File: src/rtl/alu_muldiv_seq_pkg.sv
// Shared definitions for the Hack ALU sequencer: ALU control words, FSM states, opcodes.
package alu_ctrl_defs;

  // Control word bit order is {zx, nx, zy, ny, f, no}
  localparam logic [5:0] ALU_CTL_ADD  = 6'b000010;
  localparam logic [5:0] ALU_CTL_SUB  = 6'b010011;
  localparam logic [5:0] ALU_CTL_ZERO = 6'b101010;

  typedef enum logic [1:0] {
    IDLE = 2'd0,
    RUN  = 2'd1,
    DONE = 2'd2
  } state_t;

  localparam logic OP_MUL = 1'b0;
  localparam logic OP_DIV = 1'b1;

endpackage

File: src/rtl/alu_muldiv_seq_alu.sv
// 16-bit Hack ALU; the sequencer only needs the data output.
module hack_alu #(
  parameter int WIDTH = 16
) (
  input  logic [WIDTH-1:0] x,
  input  logic [WIDTH-1:0] y,
  input  logic [5:0]       ctl,
  output logic [WIDTH-1:0] out
);

  logic [WIDTH-1:0] x_z, x_n, y_z, y_n, f_out;

  always_comb begin
    x_z   = ctl[5] ? '0 : x;
    x_n   = ctl[4] ? ~x_z : x_z;
    y_z   = ctl[3] ? '0 : y;
    y_n   = ctl[2] ? ~y_z : y_z;
    f_out = ctl[1] ? (x_n + y_n) : (x_n & y_n);
    out   = ctl[0] ? ~f_out : f_out;
  end

endmodule

File: src/rtl/alu_muldiv_seq.sv
// Unsigned 16-bit shift-add multiply / restoring divide built around one Hack ALU.
// ALU_MULDIV_EARLY_TERM_EN: MUL stops as soon as the remaining multiplier bits are zero.
module alu_muldiv_seq
  import alu_ctrl_defs::*;
#(
  parameter int WIDTH = 16,
  parameter int ITER  = WIDTH
) (
  input  logic             clk,
  input  logic             rst_n,
  input  logic             start,
  input  logic             op,
  input  logic [WIDTH-1:0] a,
  input  logic [WIDTH-1:0] b,
  output logic             ready,
  output logic             done,
  output logic [WIDTH-1:0] result,
  output logic [WIDTH-1:0] remainder,
  output logic             div_by_zero
);

  localparam int CW = $clog2(ITER);

  if (WIDTH != 16 || ITER != WIDTH) begin : g_bad_width
    $error("alu_muldiv_seq supports only WIDTH=16 and ITER=WIDTH");
  end

  state_t           state, state_nxt;
  logic             op_q;
  logic [CW-1:0]    count;
  logic [WIDTH-1:0] acc, mcand, mplier;
  logic [WIDTH-1:0] rem, quo, divisor;

  logic [WIDTH-1:0] alu_x, alu_y, alu_out;
  logic [5:0]       alu_ctl;
  logic [WIDTH-1:0] rsh, acc_nxt, rem_nxt, quo_nxt;
  logic             carry, sub_ok, early, finish;

  hack_alu #(.WIDTH(WIDTH)) u_alu (
    .x   (alu_x),
    .y   (alu_y),
    .ctl (alu_ctl),
    .out (alu_out)
  );

  // The bit shifted out of rem is the 17th bit of the partial remainder, so it forces a subtract
  always_comb begin
    rsh     = {rem[WIDTH-2:0], quo[WIDTH-1]};
    carry   = rem[WIDTH-1];
    sub_ok  = carry | (rsh >= divisor);
    alu_x   = '0;
    alu_y   = '0;
    alu_ctl = ALU_CTL_ZERO;
    if (state == RUN) begin
      if (op_q == OP_MUL) begin
        alu_x   = acc;
        alu_y   = mcand;
        alu_ctl = ALU_CTL_ADD;
      end else begin
        alu_x   = rsh;
        alu_y   = divisor;
        alu_ctl = ALU_CTL_SUB;
      end
    end
    acc_nxt = mplier[0] ? alu_out : acc;
    rem_nxt = sub_ok ? alu_out : rsh;
    quo_nxt = {quo[WIDTH-2:0], sub_ok};
`ifdef ALU_MULDIV_EARLY_TERM_EN
    early = (op_q == OP_MUL) && (mplier[WIDTH-1:1] == '0);
`else
    early = 1'b0;
`endif
    finish = (count == CW'(ITER - 1)) | early;
  end

  always_comb begin
    state_nxt = state;
    ready     = 1'b0;
    done      = 1'b0;
    case (state)
      IDLE: begin
        ready = 1'b1;
        if (start) state_nxt = (op == OP_DIV && b == '0) ? DONE : RUN;
      end
      RUN:     if (finish) state_nxt = DONE;
      DONE: begin
        done      = 1'b1;
        state_nxt = IDLE;
      end
      default: state_nxt = IDLE;
    endcase
  end

  always_ff @(posedge clk or negedge rst_n) begin
    if (!rst_n) state <= IDLE;
    else        state <= state_nxt;
  end

  // Result registers only change on entry to DONE; div_by_zero alone clears on accept
  always_ff @(posedge clk or negedge rst_n) begin
    if (!rst_n) begin
      op_q        <= OP_MUL;
      count       <= '0;
      acc         <= '0;
      mcand       <= '0;
      mplier      <= '0;
      rem         <= '0;
      quo         <= '0;
      divisor     <= '0;
      result      <= '0;
      remainder   <= '0;
      div_by_zero <= 1'b0;
    end else if (state == IDLE && start) begin
      op_q        <= op;
      count       <= '0;
      divisor     <= b;
      div_by_zero <= 1'b0;
      if (op == OP_MUL) begin
        acc    <= '0;
        mcand  <= a;
        mplier <= b;
      end else if (b == '0) begin
        result      <= '1;
        remainder   <= a;
        div_by_zero <= 1'b1;
      end else begin
        rem <= '0;
        quo <= a;
      end
    end else if (state == RUN) begin
      count <= count + 1'b1;
      if (op_q == OP_MUL) begin
        acc    <= acc_nxt;
        mcand  <= mcand << 1;
        mplier <= mplier >> 1;
        if (finish) begin
          result    <= acc_nxt;
          remainder <= '0;
        end
      end else begin
        rem <= rem_nxt;
        quo <= quo_nxt;
        if (finish) begin
          result    <= quo_nxt;
          remainder <= rem_nxt;
        end
      end
    end
  end

endmodule

File: config.mk
export PLATFORM = ihp-sg13g2
export DESIGN_NAME = alu_muldiv_seq
export DESIGN_NICKNAME = d
export VERILOG_FILES = /design/src/rtl/alu_muldiv_seq_pkg.sv /design/src/rtl/alu_muldiv_seq_alu.sv /design/src/rtl/alu_muldiv_seq.sv
export SDC_FILE = /design/constraint.sdc
export NUM_CORES = 1
export LEC_CHECK = 0
export ABC_AREA = 1
export BUFFER_PORTS_ARGS = -buffer_cell sg13g2_buf_2
export CAP_MARGIN = 20
export CORE_MARGIN = 20
export CORE_UTILIZATION = 50
export CTS_BUF_LIST = sg13g2_buf_16
export DETAILED_ROUTE_END_ITERATION = 16
export PLACE_DENSITY_LB_ADDON = 0.25
export SETUP_SLACK_MARGIN = 0.1
export SLEW_MARGIN = 0
export SYNTH_ARGS = -nofsm -noshare
export SYNTH_HDL_FRONTEND = slang
export SYNTH_SLANG_ARGS = --single-unit
File: constraint.sdc
create_clock -name clk -period 2.1 [get_ports clk]
set_input_delay 0.105 -clock clk [delete_from_list [all_inputs] [get_ports clk]]
set_output_delay 0.105 -clock clk [all_outputs]
set_load 0.01 [all_outputs]
Word-level counts from Yosys, hierarchy flattened:

Cells that the tools add are included.

* logic and storage cells: 101
* output and inout port bits: 35
* register bits: 136

* muxes and demuxes: 60
* eq/ne operators: 10
* bitwise logic cells: 5
* order comparisons: 1
* reduce and logical (&&, ||, !) cells: 11
* add/sub/neg operators: 2

Operator list (number)
* 16-bit two-way mux: 48
* 16-bit inverter: 3
* 16-bit adder: 1
* 16-bit AND: 1
* 16-bit greater-or-equal comparator: 1
* 16-bit zero test: 1
* 2-bit inequality test, second input constant: 6
* 4-bit two-way mux: 2
* 4-bit AND reduction: 2
* 2-bit two-way mux: 3
* 6-bit two-way mux: 1
* 2-bit nonzero test: 3
* 5-bit two-way mux: 1
* 4-bit by 1-bit adder with 4-bit output, second input constant: 1
* 4-bit == test, second input constant: 1
* 1-bit two-way mux: 4
* 2-bit one-hot mux with 2 select lines: 1
* 3-bit AND reduction: 1
* 2-bit by 1-bit == test with 1-bit output, second input constant: 1
* 2-bit == test, second input constant: 1
* 1-bit logical AND: 2
* 2-bit zero test: 1
* 2-bit by 1-bit inequality test with 1-bit output, second input constant: 1
* 2-bit AND reduction: 1
* 1-bit OR: 1

Logic depth before layout (Yosys ltp):

Gate-level depths: netlist of run 1.

* depth in word-level cells: 14
* depth in mapped cells: 29

Hierarchy:

Synthesis of run 1 repeated with hierarchy kept, for this count alone.

* cell total of the unflattened synthesis: 1146
* area, all modules: 15474.1 µm²

By module, submodules not included
* alu_muldiv_seq: sequential area each 6662.5 µm², cells each 909, times used 1, area an instance 13135.3 µm²
* hack_alu: sequential area each 0.0 µm², cells each 237, times used 1, area an instance 2338.8 µm²

Worst setup path after synthesis of run 1:

OpenSTA, ideal clock, no wires.

* path kind: register to register
* start: register state[1]
* end: register acc[12]
* arrival: 1823 ps
* setup time: 128 ps
* stages on the path, launching flop included: 25
* path buffers: 1
* period minus slack after synthesis: 1951 ps
* path slack: 149 ps
* cells stage by stage: dfrbpq_1 inv_4 nand2_2 nor2_2 buf_8 inv_8 o21ai_1 xnor2_1 nand2_2 nand2_2 nand2_2 nand2_2 nand2_2 nand3_1 nand3_1 nand2_2 nand2_2 nand2_2 nand2_2 nand2_2 xnor2_1 xnor2_1 nand2_2 and2_1 o21ai_1

* longest elaborated chain between the ends: 13
* elaborated cells between the ends (all ways): 25
* those cells by class: add/sub (1); eq/ne (3); mux (13); bitwise (4); reduce/logical (4)

RTL lines
* from (decl): line alu_muldiv_seq.sv:28 `state_t state, state_nxt;`
* from (signal assigned): line alu_muldiv_seq.sv:96 `else state <= state_nxt;`
* 2-bit by 1-bit == test with 1-bit output: line alu_muldiv_seq.sv:54, alu_muldiv_seq.sv:130
* 16-bit two-way mux / 6-bit two-way mux (equally long branches): line alu_muldiv_seq.sv:54 `if (state == RUN) begin`
* 16-bit two-way mux, on equally long branches: line alu_muldiv_seq_alu.sv:14, alu_muldiv_seq_alu.sv:16
* 16-bit inverter, on equally long branches: line alu_muldiv_seq_alu.sv:15, alu_muldiv_seq_alu.sv:17
* 16-bit two-way mux, on equally long branches: line alu_muldiv_seq_alu.sv:15, alu_muldiv_seq_alu.sv:17
* 16-bit adder / 16-bit AND (equally long branches): line alu_muldiv_seq_alu.sv:18 `f_out = ctl[1] ? (x_n + y_n) : (x_n & y_n);`
* 16-bit two-way mux: line alu_muldiv_seq_alu.sv:18
* 16-bit inverter: line alu_muldiv_seq_alu.sv:19 `out = ctl[0] ? ~f_out : f_out;`
* 16-bit two-way mux: line alu_muldiv_seq_alu.sv:19
* 16-bit two-way mux: line alu_muldiv_seq.sv:65 `acc_nxt = mplier[0] ? alu_out : acc;`
* 16-bit two-way mux: line alu_muldiv_seq.sv:132 `if (op_q == OP_MUL) begin`
* 16-bit two-way mux: line alu_muldiv_seq.sv:130 `end else if (state == RUN) begin`
* 16-bit two-way mux: line alu_muldiv_seq.sv:113 `end else if (state == IDLE && start) begin`
* to (signal assigned): line alu_muldiv_seq.sv:133 `acc <= acc_nxt;`
* to (decl): line alu_muldiv_seq.sv:31 `logic [WIDTH-1:0] acc, mcand, mplier;`

Parallel ways exist; a longest one is shown, timed or not. The select of a mux whose other input is x is not followed.
A chain may end at the register's enable or synchronous reset.

Worst setup path after layout of run 1:

* start: register state[1]
* end: register acc[15]

The elaborated chain is that of the path after synthesis.

==> results of run 1 <==
==> cell families (layout without fill, tap and decap cells) <==
logic type,count (synthesis),after routing
compound gates,263,263
flops,136,136
xor+xnor,36,36
simple gates,366,366
buf+inv,180,445
==> through the flow <==
step | std cells | hold WS (ns)
3_3_place_gp | 1118 | 0.270
2_1_floorplan | 981 | 0.186
6_report | 1246 | 0.0286
4_1_cts | 1213 | 0.00415
3_5_place_dp | 1118 | 0.274
5_1_grt | 1246 | 0.0257
==> layer usage <==
metal   vias to the layer above  share of wire, %  global-route usage, %
Metal1                     3854                 -                      -
Metal3                      272                40                   14.6
Metal2                     3506                53                   26.3
Metal5                        -             0.078                      0
Metal4                        3               6.4                  0.997
==> synthesized netlist by cell type, types with 7 or more instances <==
cell             count  area share, %
sg13g2_nand2_1     184            9.7
sg13g2_o21ai_1     142            9.4
sg13g2_dfrbpq_1    136             48
sg13g2_inv_1       127            5.0
sg13g2_nor2_1       76            4.0
sg13g2_a22oi_1      62            4.9
sg13g2_a21oi_1      52            3.4
sg13g2_buf_1        44            2.3
sg13g2_nand3_1      34            2.2
sg13g2_xnor2_1      29            3.1
sg13g2_nand2b_1     24            1.6
sg13g2_nand2_2      23            1.8
sg13g2_xor2_1        7           0.74
==> registers in the layout (all words and copies together), names as in the netlist <==
| name | cells |
|---|---|
| divisor | 16 |
| rem | 16 |
| state | 2 |
| quo | 16 |
| count | 4 |
| acc | 16 |
| remainder | 16 |
| result | 16 |
| op_q | 1 |
| div_by_zero | 1 |
| mplier | 16 |
| mcand | 16 |
==> worst min-delay path by stage <==
stage	to	slack, ns	cells past startpoint
2_1_floorplan	count[2]	0.19	1
3_3_place_gp	count[2]	0.27	2
3_5_place_dp	count[2]	0.27	2
4_1_cts	divisor[7]	0.004	3
5_1_grt	divisor[8]	0.03	3
6_report	divisor[7]	0.03	3
==> worst max-delay path, delay by kind of cell (launching register included) <==
| kind | cells | cell delay (ns) |
|---|---|---|
| AO/OA/AOI/OAI | 2 | 0.26 |
| buffers and inverters | 5 | 0.35 |
| flip-flops | 1 | 0.19 |
| AND/OR/NAND/NOR | 20 | 1.13 |
| XOR/XNOR | 1 | 0.09 |
==> area by class of cell <==
| class | instances | area share (%) |
|---|---|---|
| sequential | 136 | 37.1 |
| multi-input combinational | 665 | 33.8 |
| clock buffer | 49 | 12.4 |
| timing repair buffer | 259 | 12.4 |
| inverter | 129 | 4.08 |
| clock inverter | 8 | 0.242 |
==> timing repair <==
item | in CTS | in global routing
setup endpoints to repair | 22 | 66
gates resized for setup | 10 | 41
pin swaps | 13 | 30
setup buffers | 33 | 33
hold buffers | 5 | 0
hold endpoints to repair | 6 | 0
==> impl_metrics.sql, run 1 <==
INSERT INTO impl_metrics (metric_group, metric, value, unit) VALUES
('floorplanning', 'io-pin-count', '71', ''),
('setup_path', 'nature_of_the_critical_path_startpoint', 'register', ''),
('drt', 'wl_metal2', '17.1', 'mm'),
('clock_tree', 'insertion_delay', '0.29', 'ns'),
('logic_synthesis', 'yosysSeqAreaShare', '48.5', '%'),
('setup_path', 'terminus_of_the_critical_flop_to_flop_path', 'acc[15]', ''),
('logic_synthesis', 'synth_xor_area_share', '3.80', '%'),
('setup_path', 'worst_ep_arrival_time', '2.31', 'ns'),
('flow_run', 'maxCapViolations', '0', ''),
('setup_path', 'endpoint_kind', 'register', ''),
('finish', 'total_area_of_multi_input_combinational_cells', '6070', 'um^2'),
('setup_path', 'r2r_slack', '-0.05', 'ns'),
('outcome', 'failed_checks', 'max-fanout violations, negative setup slack', ''),
('setup_path', 'crit_end', 'acc[15]', ''),
('setup_path', 'crit-reg2reg-launch', 'state[1]', ''),
('setup_path', 'critical-path-slowest-cell', 'sg13g2_dfrbpq_2', ''),
('drt', 'wl_per_cell', '25.9', 'um'),
('setup_path', 'critical_path.max_stage_delay', '0.19', 'ns'),
('timing', 'grt_setup_unrepaired', 'true', ''),
('clock_tree', 'cts_made_buffers', '49', ''),
('timing', 'drv_fanout', '1', ''),
('logic_synthesis', 'syn_inst', '981', ''),
('timing', 'skew', '0.00674', 'ns'),
('logic_synthesis', 'synth_nets', '1017', ''),
('grt', 'antenna_violations_before_repair', '0', ''),
('timing', 'tns', '-0.505', 'ns'),
('drt', 'wl_metal4', '2.06', 'mm'),
('clock_tree', 'cts_num_sinks', '136', ''),
('logic_synthesis', 'synth_simple_gate_area_share', '21.2', '%'),
('drt', 'vias_per_instance', '6.13', ''),
('timing', 'timing.final.max_slew_violations', '0', ''),
('timing', 'report.final.hold_viol_count', '0', ''),
('grt', 'first_global_vias', '7462', ''),
('setup_path', 'ff2ff_path_depth', '28', ''),
('placement', 'place.detailed.hpwl', '24.1', 'mm'),
('logic_synthesis', 'synth-seq-cells', '136', ''),
('floorplanning', 'core_area', '26900', 'um^2'),
('logic_synthesis', 'synth.cell_area', '13800', 'um^2'),
('drt', 'route.final.wire_length', '32.2', 'mm'),
('logic_synthesis', 'ys.warnings.count', '1', ''),
('placement', 'preCtsSetupSlack', '-0.0376', 'ns'),
('timing', 'layout_worst_path_cycle_share', '102', '%'),
('clock_tree', 'clk_pin_slew', '0.02', 'ns'),
('finish', 'drive_above_1_share', '16.8', '%'),
('drt', 'drt_pass1_iterations', '4', ''),
('drt', 'drtIter0Drc', '532', ''),
('setup_path', 'cp_data_required_time', '2.25', 'ns'),
('floorplanning', 'floorplan.initialDensity', '51.1', '%'),
('finish', 'flow.area_growth_from_synthesis', '30.6', '%'),
('setup_path', 'worst-setup-path-type', 'reg -> reg', ''),
('logic_synthesis', 'yosys-mux-area-fraction', '0', '%'),
('min_path', 'worstHoldPathType', 'in -> reg', ''),
('grt', 'globalRoute.totalOverflow', '0', ''),
('logic_synthesis', 'avgSynthCellArea', '14.0', 'um^2'),
('min_path', 'worstHoldStart', 'b[7]', ''),
('setup_path', 'crit_path_frequent_cell', 'sg13g2_nand2_2', ''),
('drt', 'metal3_wirelength', '13.0', 'mm'),
('finish', 'diodes', '0', ''),
('placement', 'routabilityCongestion', '0.514', ''),
('setup_path', 'worstPathMaxFanout', '6', ''),
('timing', 'worst_pin_slew', '0.282', 'ns'),
('timing', 'setup_slack', '-0.0522', 'ns'),
('logic_synthesis', 'synth_cell_type_count', '28', ''),
('floorplanning', 'die_h', '206', 'um'),
('timing', 'min_period', '2.15', 'ns'),
('outcome', 'outcome', 'finished with violations', ''),
('placement', 'place_area', '14900', 'um^2'),
('finish', 'register_cell_area_after_layout', '6670', 'um^2'),
('timing', 'timing.fmax', '465', 'MHz'),
('timing', 'finalSetupViolations', '20', ''),
('logic_synthesis', 'top_ff_cell_synth', 'sg13g2_dfrbpq_1', '');
Power of run 1 is left out: the tool's default activity adds up to more than one toggle a clock period on the data nets, which glitch-free logic cannot reach.
==> run 2: changes to the inputs <==
==> constraint.sdc (replaced) <==
create_clock -name clk -period 2.7 [get_ports clk]
set_input_delay 0.135 -clock clk [delete_from_list [all_inputs] [get_ports clk]]
set_output_delay 0.135 -clock clk [all_outputs]
set_load 0.01 [all_outputs]
==> run 2 against run 1 <==
Via count fell by 4.7%. Highest routed layer unchanged. Global-route usage fell by 0.14 points. Final cell count decreased by 7.2%. Non-clock buffer count fell by 90. Critical path depth decreased by 5. The run ends with max-fanout violations unresolved. Worst setup slack better by 0.39 ns. Sequential cell count is the same. Fmax shrank 9.0%. Routed wire length down 4.0%. Clock skew is 0.010 ns higher.
==> impl_metrics.sql, run 2 (synthesis results as in run 1) <==
INSERT INTO impl_metrics (metric_group, metric, value, unit) VALUES
('floorplanning', 'floorplan.initialDensity', '51.1', '%'),
('flow_run', 'maxCapViolations', '0', ''),
('floorplanning', 'core_area', '26900', 'um^2'),
('finish', 'fin_nets', '1186', ''),
('setup_path', 'cp_data_required_time', '2.85', 'ns'),
('drt', 'drtIter0Drc', '445', ''),
('timing', 'drv_fanout', '1', ''),
('finish', 'diodes', '0', ''),
('clock_tree', 'cts_h_tree_depth', '5', ''),
('clock_tree', 'clk_pin_slew', '0.02', 'ns'),
('drt', 'route.vias.total', '7274', ''),
('timing', 'layout_worst_path_cycle_share', '87.6', '%'),
('setup_path', 'critical_path.max_stage_delay', '0.21', 'ns'),
('clock_tree', 'cts.path.max_buffers', '3', ''),
('drt', 'vias_per_instance', '6.29', ''),
('grt', 'first_global_vias', '7136', ''),
('floorplanning', 'rows', '43', ''),
('finish', 'register_cell_area_after_layout', '6660', 'um^2'),
('grt', 'antenna_violations_before_repair', '0', ''),
('drt', 'drt_pass1_iterations', '5', ''),
('setup_path', 'endpoint_kind', 'register', ''),
('timing', 'timing.final.max_slew_violations', '0', ''),
('drt', 'route.final.wire_length', '30.9', 'mm'),
('drt', 'antenna_left', '0', ''),
('floorplanning', 'die-area', '42400', 'um^2'),
('floorplanning', 'io-pin-count', '71', ''),
('placement', 'placement.io_buffers', '70', ''),
('finish', 'layout.filler_cells', '1390', ''),
('setup_path', 'worst-setup-path-type', 'reg -> reg', ''),
('finish', 'layout_common_cells', 'sg13g2_nand2_1, sg13g2_o21ai_1, sg13g2_dfrbpq_1', ''),
('timing', 'worst_pin_slew', '0.500', 'ns'),
('clock_tree', 'cts_num_sinks', '136', ''),
('clock_tree', 'post_cts_hold_buffer_count', '0', ''),
('timing', 'timing.fmax', '423', 'MHz'),
('grt', 'track_usage', '9.96', '%'),
('timing', 'min_period', '2.37', 'ns'),
('clock_tree', 'root_buffer', 'sg13g2_buf_16', ''),
('timing', 'tns', '0', 'ns'),
('floorplanning', 'die_h', '206', 'um'),
('timing', 'grt_setup_unrepaired', 'false', ''),
('timing', 'timing.max_slew.rel_slack', '80.1', '%'),
('setup_path', 'worstPathCellList', 'inv_4 > nand2_2 > nor2_2 > buf_1 > buf_1 > a22oi_1 > nor2_1 > nand2b_1 > nor2_1 > nand2_1 > nand2_2 > nand2_2 > nand2_2 > nand2_1 > nand2_2 > nand2_2 > nand2_2 > nand2_2 > nand2_2 > xnor2_1 > nand2_1 > and2_1 > o21ai_1', ''),
('grt', 'grt_start_max_net_pins', '17', ''),
('clock_tree', 'insertion_delay', '0.30', 'ns'),
('drt', 'drc', '0', ''),
('min_path', 'worstHoldPathType', 'in -> reg', ''),
('timing', 'skew', '0.0169', 'ns'),
('outcome', 'failed_checks', 'max-fanout violations', ''),
('clock_tree', 'cts_made_buffers', '49', ''),
('timing', 'report.final.hold_viol_count', '0', ''),
('setup_path', 'nature_of_the_critical_path_startpoint', 'register', ''),
('timing', 'finalSetupViolations', '0', ''),
('floorplanning', 'nWellTaps', '0', ''),
('clock_tree', 'post_cts.resized_instances', '0', ''),
('setup_path', 'critical-path-slowest-cell', 'sg13g2_buf_1', ''),
('outcome', 'outcome', 'finished with violations', ''),
('finish', 'commonest_non_fill_non_tap_cell_in_the_layout', 'sg13g2_nand2_1', ''),
('finish', 'flow.area_growth_from_synthesis', '23.4', '%'),
('setup_path', 'crit_path_frequent_cell', 'sg13g2_nand2_2', ''),
('setup_path', 'worst_ep_arrival_time', '2.52', 'ns'),
('clock_tree', 'postCtsSetupRepairBufs', '0', ''),
('finish', 'drive_above_1_share', '13.1', '%'),
('placement', 'place.detailed.hpwl', '23.8', 'mm'),
('grt', 'globalRoute.totalOverflow', '0', ''),
('placement', 'routabilityCongestion', '0.502', ''),
('drt', 'wl_per_cell', '26.8', 'um'),
('clock_tree', 'cts_tree', 'built', ''),
('floorplanning', 'die-width', '206', 'um'),
('grt', 'grt_first_pass_wirelength', '48.2', 'mm'),
('setup_path', 'worstPathMaxFanout', '8', ''),
('finish', 'total_area_of_multi_input_combinational_cells', '5970', 'um^2');
run 2: per-stage QoR:
stage	cell area, um^2	utilization [%]	setup WS (ns)	hold slack (ns)	cells
floorplan	13800	-	0.749	0.216	981
global placement	14700	54.6	0.496	0.277	1099
detailed placement	14700	54.6	0.427	0.281	1099
CTS	17000	63.1	0.385	0.0222	1156
global route	17000	63.1	0.132	0.0109	1156
finish	17000	63.1	0.335	0.0368	1156
run 2: path summary, 6_finish.rpt:
path                                   start            to  slack, ns  depth (start not counted)
min in group asynchronous              rst_n        quo[1]       0.13                          1
worst min-delay path                   start      count[2]       0.04                          2
worst min register to register  remainder[0]  remainder[0]       0.29                          2
worst max-delay path                state[1]       acc[15]       0.33                         23
max in group asynchronous              rst_n    mplier[10]       1.73                          4
worst max register to register      state[1]       acc[15]       0.33                         23
run 2: cell type report:
class / instances / area share (%)
inverters: 129 / 4.24
multi-input cells: 665 / 35.1
flip-flops and latches: 136 / 39.2
clock buffers: 49 / 13.1
repair buffers: 169 / 8.02
clock inverters: 8 / 0.257
run 2: metal layers:
layer / track usage, % / vias to the layer above / routed length, um
Metal1: - / 3682 / -
Metal2: 26.4 / 3350 / 16600
Metal3: 14.6 / 240 / 12700
Metal4: 0.244 / 2 / 1700
Metal5: 0 / - / 21
run 2: critical path, delay by kind of cell, from the launching register on:
| kind | cells | cell delay [ns] |
|---|---|---|
| buffers and inverters | 3 | 0.45 |
| xor gates and xnor gates | 1 | 0.08 |
| and+or+nand+nor | 17 | 1.32 |
| AOI/OAI and AO/OA | 2 | 0.18 |
| DFF | 1 | 0.20 |
Power of run 2 is left out for the same reason.
==> run 3: changes to the inputs <==
--- a/config.mk
+++ b/config.mk
@@ -12,7 +12,7 @@
 export CORE_UTILIZATION = 50
 export CTS_BUF_LIST = sg13g2_buf_16
 export DETAILED_ROUTE_END_ITERATION = 16
-export PLACE_DENSITY_LB_ADDON = 0.25
+export PLACE_DENSITY_LB_ADDON = 0.3
 export SETUP_SLACK_MARGIN = 0.1
 export SLEW_MARGIN = 0
 export SYNTH_ARGS = -nofsm -noshare
==> run 3 against run 2 <==
The run still ends with max-fanout violations unresolved. Utilization down 0.13 points. Non-clock buffer count shrank 7. Global-route usage decreased by 0.26 points. Via count is 0.40% lower. First-iteration DRC count is 8.1% higher. Fmax is 0.43% higher. Final area decreased by 0.20%. Final cell count down 0.61%. Sequential share of layout area grew 0.080 points. Critical endpoint is now remainder[15]. Clock skew is 0.0091 ns higher. Routed wire length down 2.1%.
==> impl_metrics.sql, run 3 (synthesis results as in run 1) <==
INSERT INTO impl_metrics (metric_group, metric, value, unit) VALUES
('clock_tree', 'clk_pin_slew', '0.02', 'ns'),
('grt', 'antenna_violations_before_repair', '0', ''),
('drt', 'wl_metal2', '16.4', 'mm'),
('timing', 'timing.fmax', '425', 'MHz'),
('setup_path', 'critPathTopFamily', 'simple AND/OR/NAND/NOR gates', ''),
('clock_tree', 'cts_tree', 'built', ''),
('setup_path', 'cp_num_cells', '23', ''),
('timing', 'tns', '0', 'ns'),
('timing', 'report.final.hold_viol_count', '0', ''),
('drt', 'wl_metal4', '1.46', 'mm'),
('floorplanning', 'core_area', '26900', 'um^2'),
('setup_path', 'worstPathMaxFanout', '8', ''),
('grt', 'globalRoute.totalOverflow', '0', ''),
('setup_path', 'ff2ff_path_depth', '23', ''),
('floorplanning', 'floorplan.initialDensity', '51.1', '%'),
('setup_path', 'critical-path-slowest-cell', 'sg13g2_dfrbpq_1', ''),
('drt', 'vias_per_instance', '6.31', ''),
('floorplanning', 'nWellTaps', '0', ''),
('timing', 'skew', '0.0260', 'ns'),
('grt', 'track_usage', '9.70', '%'),
('min_path', 'worstHoldPathType', 'in -> reg', ''),
('setup_path', 'critical_path.max_stage_delay', '0.21', 'ns'),
('drt', 'drtIter0Drc', '481', ''),
('finish', 'layout_common_cells', 'sg13g2_nand2_1, sg13g2_o21ai_1, sg13g2_dfrbpq_1', ''),
('setup_path', 'worstPathCellList', 'inv_4 > nand2_2 > nor2_2 > buf_1 > buf_1 > a22oi_1 > nor2_1 > nand2b_1 > nor2_1 > nand2_1 > nand2_2 > nand2_2 > nand2_2 > nand2_1 > nand2_2 > nand2_2 > nand2_2 > nand2_2 > nand2_2 > xor2_1 > nand2_1 > nand3_1 > a21oi_1', ''),
('finish', 'drive_above_1_share', '13.1', '%'),
('setup_path', 'worst-setup-path-type', 'reg -> reg', ''),
('min_path', 'whs_path_depth', '3', ''),
('finish', 'flow.area_growth_from_synthesis', '23.2', '%'),
('timing', 'grt_setup_unrepaired', 'false', ''),
('finish', 'total_area_of_multi_input_combinational_cells', '5970', 'um^2'),
('timing', 'drv_fanout', '1', ''),
('setup_path', 'endpoint_kind', 'register', ''),
('timing', 'finalSetupViolations', '0', ''),
('drt', 'antenna_left', '0', ''),
('setup_path', 'nature_of_the_critical_path_startpoint', 'register', ''),
('drt', 'route.vias.total', '7245', ''),
('finish', 'register_cell_area_after_layout', '6660', 'um^2'),
('floorplanning', 'rows', '43', ''),
('clock_tree', 'cts_made_buffers', '49', ''),
('finish', 'fin_nets', '1179', ''),
('drt', 'route.final.wire_length', '30.3', 'mm'),
('timing', 'timing.max_slew.rel_slack', '88.4', '%'),
('setup_path', 'cp_data_required_time', '2.87', 'ns'),
('flow_run', 'maxCapViolations', '0', ''),
('grt', 'first_global_vias', '7145', ''),
('clock_tree', 'cts_num_sinks', '136', ''),
('setup_path', 'wp_buf_inv', '3', ''),
('drt', 'wl_per_cell', '26.4', 'um'),
('clock_tree', 'postCtsSetupRepairBufs', '0', ''),
('placement', 'place.detailed.hpwl', '23.2', 'mm'),
('placement', 'placement.io_buffers', '70', ''),
('timing', 'min_period', '2.36', 'ns'),
('drt', 'metal3_wirelength', '12.4', 'mm'),
('placement', 'routabilityCongestion', '0.505', ''),
('grt', 'grt_first_pass_wirelength', '47.3', 'mm'),
('setup_path', 'worst_ep_arrival_time', '2.53', 'ns'),
('finish', 'commonest_non_fill_non_tap_cell_in_the_layout', 'sg13g2_nand2_1', ''),
('clock_tree', 'cts_h_tree_depth', '5', ''),
('drt', 'drc', '0', ''),
('clock_tree', 'root_buffer', 'sg13g2_buf_16', ''),
('clock_tree', 'insertion_delay', '0.30', 'ns'),
('grt', 'grt_start_max_net_pins', '17', ''),
('timing', 'layout_worst_path_cycle_share', '87.2', '%'),
('clock_tree', 'cts.path.max_buffers', '3', ''),
('setup_path', 'crit_path_frequent_cell', 'sg13g2_nand2_2', ''),
('outcome', 'outcome', 'finished with violations', ''),
('floorplanning', 'io-pin-count', '71', ''),
('finish', 'diodes', '0', ''),
('floorplanning', 'die_h', '206', 'um'),
('floorplanning', 'die-width', '206', 'um'),
('drt', 'drt_pass1_iterations', '5', ''),
('timing', 'timing.final.max_slew_violations', '0', ''),
('finish', 'layout.filler_cells', '1363', ''),
('floorplanning', 'die-area', '42400', 'um^2'),
('timing', 'worst_pin_slew', '0.290', 'ns'),
('outcome', 'failed_checks', 'max-fanout violations', '');
## run 3: cell types whose count changed in the layout (fill, tap and decap cells not counted)
| cell | previous run | this run |
|---|---|---|
| sg13g2_buf_1 | 95 | 87 |
| sg13g2_dlygate4sd3_1 | 0 | 2 |
| sg13g2_buf_2 | 74 | 73 |
## run 3: per-layer routing
layer   part of all wire, %  track usage [%]
Metal2                   54             26.0
Metal3                   41             14.1
Metal4                  4.8            0.148
Metal5                0.053                0
## run 3: final cells by class
| cell class | count | share of cell area, % |
|---|---|---|
| Clock buffer | 49 | 13.1 |
| Clock inverter | 8 | 0.257 |
| Inverter | 129 | 4.25 |
| Multi-Input combinational cell | 665 | 35.2 |
| Sequential cell | 136 | 39.3 |
| Timing Repair Buffer | 162 | 7.83 |
## run 3: worst paths after layout
path                       startpoint       endpoint  slack [ns]
max in group asynchronous       rst_n       mcand[4]        1.76
setup reg to reg             state[1]  remainder[15]        0.34
hold reg to reg              count[3]       count[3]        0.28
hold / removal                   b[8]     divisor[8]        0.06
min in group asynchronous       rst_n      result[4]        0.08
setup / recovery             state[1]  remainder[15]        0.34
## run 3: repair_timing
item,in CTS,in global routing
hold endpoints to repair,1,1
endpoints found under the setup margin,0,1
resized for setup,0,1
hold buffers,1,1
## run 3: worst register-to-register path, stage delays in order (launching register included)
cell and delay, ns:
sg13g2_dfrbpq_1 0.21, sg13g2_inv_4 0.04, sg13g2_nand2_2 0.10, sg13g2_nor2_2 0.16
sg13g2_buf_1 0.21, sg13g2_buf_1 0.20, sg13g2_a22oi_1 0.12, sg13g2_nor2_1 0.13
sg13g2_nand2b_1 0.13, sg13g2_nor2_1 0.05, sg13g2_nand2_1 0.05, sg13g2_nand2_2 0.06
sg13g2_nand2_2 0.04, sg13g2_nand2_2 0.05, sg13g2_nand2_1 0.05, sg13g2_nand2_2 0.06
sg13g2_nand2_2 0.04, sg13g2_nand2_2 0.07, sg13g2_nand2_2 0.05, sg13g2_nand2_2 0.06
sg13g2_xor2_1 0.11, sg13g2_nand2_1 0.07, sg13g2_nand3_1 0.08, sg13g2_a21oi_1 0.09
## run 3: stage by stage
step	area (um^2)	setup slack, ns	util, %	hold WS (ns)	std cells
2_1_floorplan	13800	0.749	-	0.216	981
3_3_place_gp	14600	0.478	54.4	0.276	1090
3_5_place_dp	14600	0.388	54.4	0.278	1090
4_1_cts	16900	0.343	62.9	0.0408	1148
5_1_grt	16900	0.131	62.9	0.0164	1149
6_report	16900	0.345	62.9	0.0569	1149
Power of run 3 is left out for the same reason.
